**config.mk**
```make
export PLATFORM = ihp-sg13g2
export DESIGN_NAME = cmd_exec
export DESIGN_NICKNAME = d
export VERILOG_FILES = /design/src/rtl/cmd_exec_pkg.sv /design/src/rtl/cmd_exec_alu.sv /design/src/rtl/cmd_exec.sv
export SDC_FILE = /design/constraint.sdc
export NUM_CORES = 1
export LEC_CHECK = 0
export BUFFER_PORTS_ARGS = -buffer_cell sg13g2_buf_2
export CAP_MARGIN = 20
export CORE_ASPECT_RATIO = 2
export CORE_UTILIZATION = 60
export DETAILED_ROUTE_END_ITERATION = 12
export PLACE_DENSITY_LB_ADDON = 0.12
export SKIP_CTS_REPAIR_TIMING = 1
export SYNTH_ARGS = -nofsm -noshare
export SYNTH_HDL_FRONTEND = slang
export SYNTH_SLANG_ARGS = --single-unit
```
**constraint.sdc**
```tcl
create_clock -name clk -period 4.3 [get_ports clk]
set_input_delay 0.215 -clock clk [delete_from_list [all_inputs] [get_ports clk]]
set_output_delay 0.215 -clock clk [all_outputs]
set_load 0.005 [all_outputs]
```
**src/rtl/cmd_exec_pkg.sv**
```systemverilog
// Shared definitions for the cmd_exec execute sequencer: opcodes, FSM states and
// the write-back classification helper.
package cmd_exec_pkg;

    localparam logic [3:0] OP_MOV = 4'h0;
    localparam logic [3:0] OP_ADD = 4'h1;
    localparam logic [3:0] OP_SUB = 4'h2;
    localparam logic [3:0] OP_AND = 4'h3;
    localparam logic [3:0] OP_OR  = 4'h4;
    localparam logic [3:0] OP_XOR = 4'h5;
    localparam logic [3:0] OP_NOT = 4'h6;
    localparam logic [3:0] OP_SHL = 4'h7;
    localparam logic [3:0] OP_SHR = 4'h8;
    localparam logic [3:0] OP_INC = 4'h9;
    localparam logic [3:0] OP_DEC = 4'hA;

    typedef enum logic [1:0] {
        ST_IDLE,
        ST_FETCH,
        ST_EXEC,
        ST_WB
    } state_e;

    // Opcodes above OP_DEC are NOPs and never touch the register file or flags.
    function automatic logic op_writes(input logic [3:0] opcode);
        return (opcode <= OP_DEC);
    endfunction

endpackage

```
**src/rtl/cmd_exec_alu.sv**
```systemverilog
// Combinational 8-bit ALU for cmd_exec. Every operation is evaluated as a 9-bit
// value whose top bit is the carry/borrow flag.
module alu8
    import cmd_exec_pkg::*;
(
    input  logic [3:0] op,
    input  logic [7:0] a,
    input  logic [7:0] b,
    output logic [7:0] y,
    output logic       c
);

    logic [8:0] wide;

    always_comb begin
        wide = 9'd0;
        case (op)
            OP_MOV:  wide = {1'b0, b};
            OP_ADD:  wide = {1'b0, a} + {1'b0, b};
            OP_SUB:  wide = {1'b0, a} - {1'b0, b};
            OP_AND:  wide = {1'b0, a & b};
            OP_OR:   wide = {1'b0, a | b};
            OP_XOR:  wide = {1'b0, a ^ b};
            OP_NOT:  wide = {1'b0, ~a};
            OP_SHL:  wide = {a, 1'b0};
            // Shifted-out LSB lands in the carry position.
            OP_SHR:  wide = {a[0], 1'b0, a[7:1]};
            OP_INC:  wide = {1'b0, a} + 9'd1;
            OP_DEC:  wide = {1'b0, a} - 9'd1;
            default: wide = 9'd0;
        endcase
    end

    assign y = wide[7:0];
    assign c = wide[8];

endmodule

```
**src/rtl/cmd_exec.sv**
```systemverilog
// Four-phase execute sequencer: latches an instruction, captures operands from the
// register file, runs the ALU and issues a single active-low write-back strobe.
module cmd_exec
    import cmd_exec_pkg::*;
(
    input  logic       clk,
    input  logic       rst,
    input  logic       start,
    input  logic [7:0] instr,
    input  logic [7:0] R0,
    input  logic [7:0] R1,
    input  logic [7:0] R2,
    input  logic [7:0] R3,
    output logic [7:0] res_alu,
    output logic [1:0] res_dest,
    output logic       enact,
    output logic       busy,
    output logic       done,
    output logic       flag_z,
    output logic       flag_c
);

    state_e     state_q, state_d;
    logic [7:0] instr_q;
    logic [7:0] a_q, b_q;
    logic [7:0] res_alu_q;
    logic [1:0] res_dest_q;
    logic       enact_q;
    logic       done_q;
    logic       flag_z_q, flag_c_q;

    logic [3:0] opcode;
    logic [1:0] rd, rs;
    logic [7:0] rd_val, rs_val;
    logic [7:0] alu_y;
    logic       alu_c;

    assign opcode = instr_q[7:4];
    assign rd     = instr_q[3:2];
    assign rs     = instr_q[1:0];

    always_comb begin
        rd_val = R0;
        case (rd)
            2'd0:    rd_val = R0;
            2'd1:    rd_val = R1;
            2'd2:    rd_val = R2;
            default: rd_val = R3;
        endcase
    end

    always_comb begin
        rs_val = R0;
        case (rs)
            2'd0:    rs_val = R0;
            2'd1:    rs_val = R1;
            2'd2:    rs_val = R2;
            default: rs_val = R3;
        endcase
    end

    alu8 u_alu (
        .op (opcode),
        .a  (a_q),
        .b  (b_q),
        .y  (alu_y),
        .c  (alu_c)
    );

    always_comb begin
        state_d = state_q;
        case (state_q)
            ST_IDLE:  if (start) state_d = ST_FETCH;
            ST_FETCH: state_d = ST_EXEC;
            ST_EXEC:  state_d = ST_WB;
            ST_WB:    state_d = ST_IDLE;
            default:  state_d = ST_IDLE;
        endcase
    end

    always_ff @(posedge clk or posedge rst) begin
        if (rst) begin
            state_q    <= ST_IDLE;
            instr_q    <= 8'h00;
            a_q        <= 8'h00;
            b_q        <= 8'h00;
            res_alu_q  <= 8'h00;
            res_dest_q <= 2'd0;
            enact_q    <= 1'b1;
            done_q     <= 1'b0;
            flag_z_q   <= 1'b0;
            flag_c_q   <= 1'b0;
        end else begin
            state_q <= state_d;
            done_q  <= 1'b0;
            case (state_q)
                ST_IDLE: begin
                    if (start) instr_q <= instr;
                end
                ST_FETCH: begin
                    a_q <= rd_val;
                    b_q <= rs_val;
                end
                ST_EXEC: begin
                    // Destination follows Rd even for NOPs; data and flags only on writes.
                    res_dest_q <= rd;
                    if (op_writes(opcode)) begin
                        res_alu_q <= alu_y;
                        flag_c_q  <= alu_c;
                        flag_z_q  <= (alu_y == 8'h00);
                        enact_q   <= 1'b0;
                    end
                end
                ST_WB: begin
                    enact_q <= 1'b1;
                    done_q  <= 1'b1;
                end
                default: ;
            endcase
        end
    end

    assign res_alu  = res_alu_q;
    assign res_dest = res_dest_q;
    assign enact    = enact_q;
    assign done     = done_q;
    assign flag_z   = flag_z_q;
    assign flag_c   = flag_c_q;
    assign busy     = (state_q != ST_IDLE);

endmodule

```
==> run summary <==
Counting the fill cells in the layout gives 504. The core region is 10,000 um2. Max-cap violations in this run came to 0. Across every metal layer, demand over resource in global routing totals 9.609%. STA classifies the critical path startpoint as a register. Setup repair after global routing left no endpoint under its margin. For the highest clock rate, the log shows 416.8 MHz. Across the whole layout, storage elements account for 1960 um2.

On the final layout, the worst clock skew is 0.003306 ns. Layout cell share with drive strength beyond 1: 17.66%. Setup total negative slack on the finished layout was measured at 0 ns. The type of the most critical hold path is in -> reg. Clock-pin slew was measured on the worst setup and hold paths at 0.03 ns. For the core occupancy in the finished layout, the log shows 66.37%.

On the worst path, the slowest cell contributes a delay of 0.25 ns. The final net count is 498. The total length of routed Metal3 wires is 4.467 mm. Vertical extent of the die: 178.6 um.

The H-tree depth reported by CTS was 3; the number of buffers inserted during clock tree synthesis was 9. TritonCTS built the clock tree. For the total of warnings raised by yosys, the log shows 1.

For this block, wires on Metal2 add up to 6.756 mm. The clock passes through at most 2 buffers. The count of mapped cells out of synthesis is 396. The final critical-path share of the clock period was 55.79%. The least setup slack across all paths after layout was 1.901 ns; the half-perimeter wire length after placement was 10.72 mm. Number of distinct library cells after synthesis: 40. Once the floorplan was initialized, standard cells occupied 61.87% of the core. For the number of pins exceeding their max-slew limit in the final report, the log shows 0. The residual overflow from global routing came out at 0. Wire segments on Metal4 add up to 1.625 mm in the final route. After detailed routing, the average wire length per cell comes to 28.37 um. The routed via count divided by cell count was 6.951. The first TritonRoute pass finished after 4 iterations.

The run gives 0 as the number of max-fanout violations in the final report. The tools report the top-level I/O count as 58. The signed area change from the synthesized netlist to the final layout works out to 7.271%.

The count of vias placed by the detailed router is 3,149. The multi-input combinational cells in the finished layout cover a total of 3620 um2. The run finished with clean final reports. The xor-xnor portion of the synthesized cell area was 5.395%. Type of the worst setup path: reg -> reg. At the placement stage, the worst setup path has a slack of 1.949 ns. After synthesis, flip-flops and latches occupy 31.67% of the total area. Together, buffers and inverters on the worst path number 2. For this block, the initial DRC count from the detailed router was 230. Die width: 106.8 um. Among cell families on the critical path, the largest total delay comes from simple AND/OR/NAND/NOR gates.

After layout, the minimum clock period comes to 2.399 ns. 0 antenna diodes ended up in the layout. In this run the tightest slew margin relative to its limit is 85.81%.

Area fraction in compound gates after synthesis: 16.64%. Among all flip-flop cells after synthesis, the most frequent one is sg13g2_dfrbpq_1. The run gives 0 as the initial antenna violation count. In this run, synthesis produced a sequential element count of 40.

Across the placement rows, the number of tap cells is 0. For the count of final setup violators, the log shows 0. Endpoint type of the worst setup path: a register.

For the pin with the worst max-slew slack, the measured transition is 0.3558 ns. Data on the critical path is required at its endpoint by 4.35 ns. Total wire length: 12.85 mm.

Traced cell by cell, the critical path runs through buf_1, buf_1, nor2b_2, nand2_2, a221oi_1, nor3_2, o21ai_1, a21o_1, or4_1, nand3_1, a221oi_1, nor4_2. The most common library cell in the layout ignoring fill and taps was sg13g2_buf_2. The first global-routing pass estimated 19.78 mm of wire.

During placement, the flow inserted port buffers numbering 57. The mux share of post-synthesis cell area came out at 16.04%. The highest fanout seen on the critical path was 8. The number of nets in the synthesized netlist is 439. The tools report the final number of hold-violating endpoints as 0. The synthesized cell area was 6189 um2; the number of rows created at floorplan was 37. Clock latency on the worst-skew pair, taken at its later pin, is 0.17 ns. In this run the remaining antenna-violating nets after routing total 0. For the pin count of the biggest net entering global routing, the log shows 9. By area, the combinational part of the netlist is dominated by simple AND/OR/NAND/NOR gates. The run gives 19,080 um2 as the full die area.

Counting every sink on the clock net gives 40. The cell at the root of the clock tree was sg13g2_buf_8. Data arrives at the worst endpoint at 2.45 ns.

In the routed design, unresolved DRC markers number 0. Critical path's slowest cell: sg13g2_a221oi_1. The synthesized netlist devotes 20.41% of its cell area to simple gates.

The library cells used most frequently in the layout, excluding fill and tap cells, are sg13g2_buf_2, sg13g2_o21ai_1, sg13g2_dfrbpq_1. Routability-driven placement finished with a final weighted congestion of 0.5421. The post-synthesis area per instance came out at 15.63 um2.

For the number of global-route vias before repair, the log shows 2,947.
==> through the flow <==
step           hold WS (ns)  instances  instance area, um2
6_report             0.2322        453                6639
5_1_grt              0.2200        453                6639
4_1_cts              0.2213        453                6639
3_5_place_dp         0.2798        444                6427
3_3_place_gp         0.2739        444                6427
2_1_floorplan        0.2544        396                6189
==> worst min-delay path: cells and delay by family <==
kind | cells | cell delay, ns
buffers and inverters | 2 | 0.10
AOI/OAI and AO/OA | 1 | 0.06
==> registers in the layout, indices dropped and copies added (netlist names) <==
name,flops
res_dest,2
flag_c,1
a_q,8
res_alu,8
flag_z,1
instr_q,8
done,1
b_q,8
enact,1
state_q,2
==> cell usage after synthesis, types with 2 or more instances <==
| cell type | number | area share (%) |
|---|---|---|
| sg13g2_o21ai_1 | 45 | 6.6 |
| sg13g2_nand2b_1 | 11 | 1.6 |
| sg13g2_a21o_1 | 8 | 1.6 |
| sg13g2_buf_8 | 6 | 2.3 |
| sg13g2_nand3b_1 | 2 | 0.41 |
| sg13g2_and2_1 | 8 | 1.2 |
| sg13g2_a22oi_1 | 18 | 3.2 |
| sg13g2_and4_1 | 4 | 0.94 |
| sg13g2_nor3_1 | 11 | 1.6 |
| sg13g2_or4_1 | 3 | 0.70 |
| sg13g2_nor2b_1 | 4 | 0.59 |
| sg13g2_nor4_2 | 2 | 0.70 |
| sg13g2_nand3_1 | 15 | 2.2 |
| sg13g2_xnor2_1 | 14 | 3.3 |
| sg13g2_or2_1 | 5 | 0.73 |
| sg13g2_dfrbpq_1 | 40 | 32 |
| sg13g2_mux4_1 | 16 | 9.9 |
| sg13g2_a221oi_1 | 8 | 1.9 |
| sg13g2_nand2_2 | 3 | 0.53 |
| sg13g2_nor2_1 | 24 | 2.8 |
| sg13g2_inv_1 | 16 | 1.4 |
| sg13g2_nor2b_2 | 2 | 0.41 |
| sg13g2_nand4_1 | 3 | 0.53 |
| sg13g2_xor2_1 | 9 | 2.1 |
| sg13g2_buf_4 | 5 | 1.2 |
| sg13g2_buf_2 | 2 | 0.29 |
| sg13g2_nor4_1 | 7 | 1.2 |
| sg13g2_buf_16 | 2 | 1.5 |
| sg13g2_a21oi_1 | 23 | 3.4 |
| sg13g2_buf_1 | 25 | 2.9 |
| sg13g2_mux2_1 | 20 | 5.9 |
| sg13g2_nand2_1 | 27 | 3.2 |
==> per-layer routing <==
| metal | global-route usage (%) | share of wire (%) | vias up |
|---|---|---|---|
| Metal1 | - | - | 1583 |
| Metal2 | 26.24 | 53 | 1399 |
| Metal3 | 11.64 | 35 | 167 |
| Metal4 | 2.366 | 13 | 0 |
| Metal5 | 0 | 0 | - |
==> cells by family after synthesis <==
family,count (synthesis)
compound gates,102
xor+xnor,23
buf+inv,58
flops,40
mux,37
simple gates,136
==> path summary, 6_finish.rpt <==
| check | start | to | slack [ns] | cells after the start |
|---|---|---|---|---|
| min | start | state_q[0] | 0.23 | 3 |
| max | instr_q[5] | flag_c | 1.90 | 12 |
| max reg2reg | instr_q[5] | flag_c | 1.90 | 12 |
| min in group asynchronous | rst | instr_q[2] | 0.32 | 2 |
| max in group asynchronous | rst | a_q[2] | 3.30 | 5 |
| min reg2reg | enact | enact | 0.28 | 2 |
==> area by class of cell <==
cell class,instances,share of cell area (%)
Inverter,18,1.585
Multi-Input combinational cell,298,54.52
Timing Repair Buffer,88,11.18
Sequential cell,40,29.52
Clock buffer,9,3.198
Power is not shown: default switching activity piles up to over one toggle a cycle in this logic, so the estimate is an artifact.
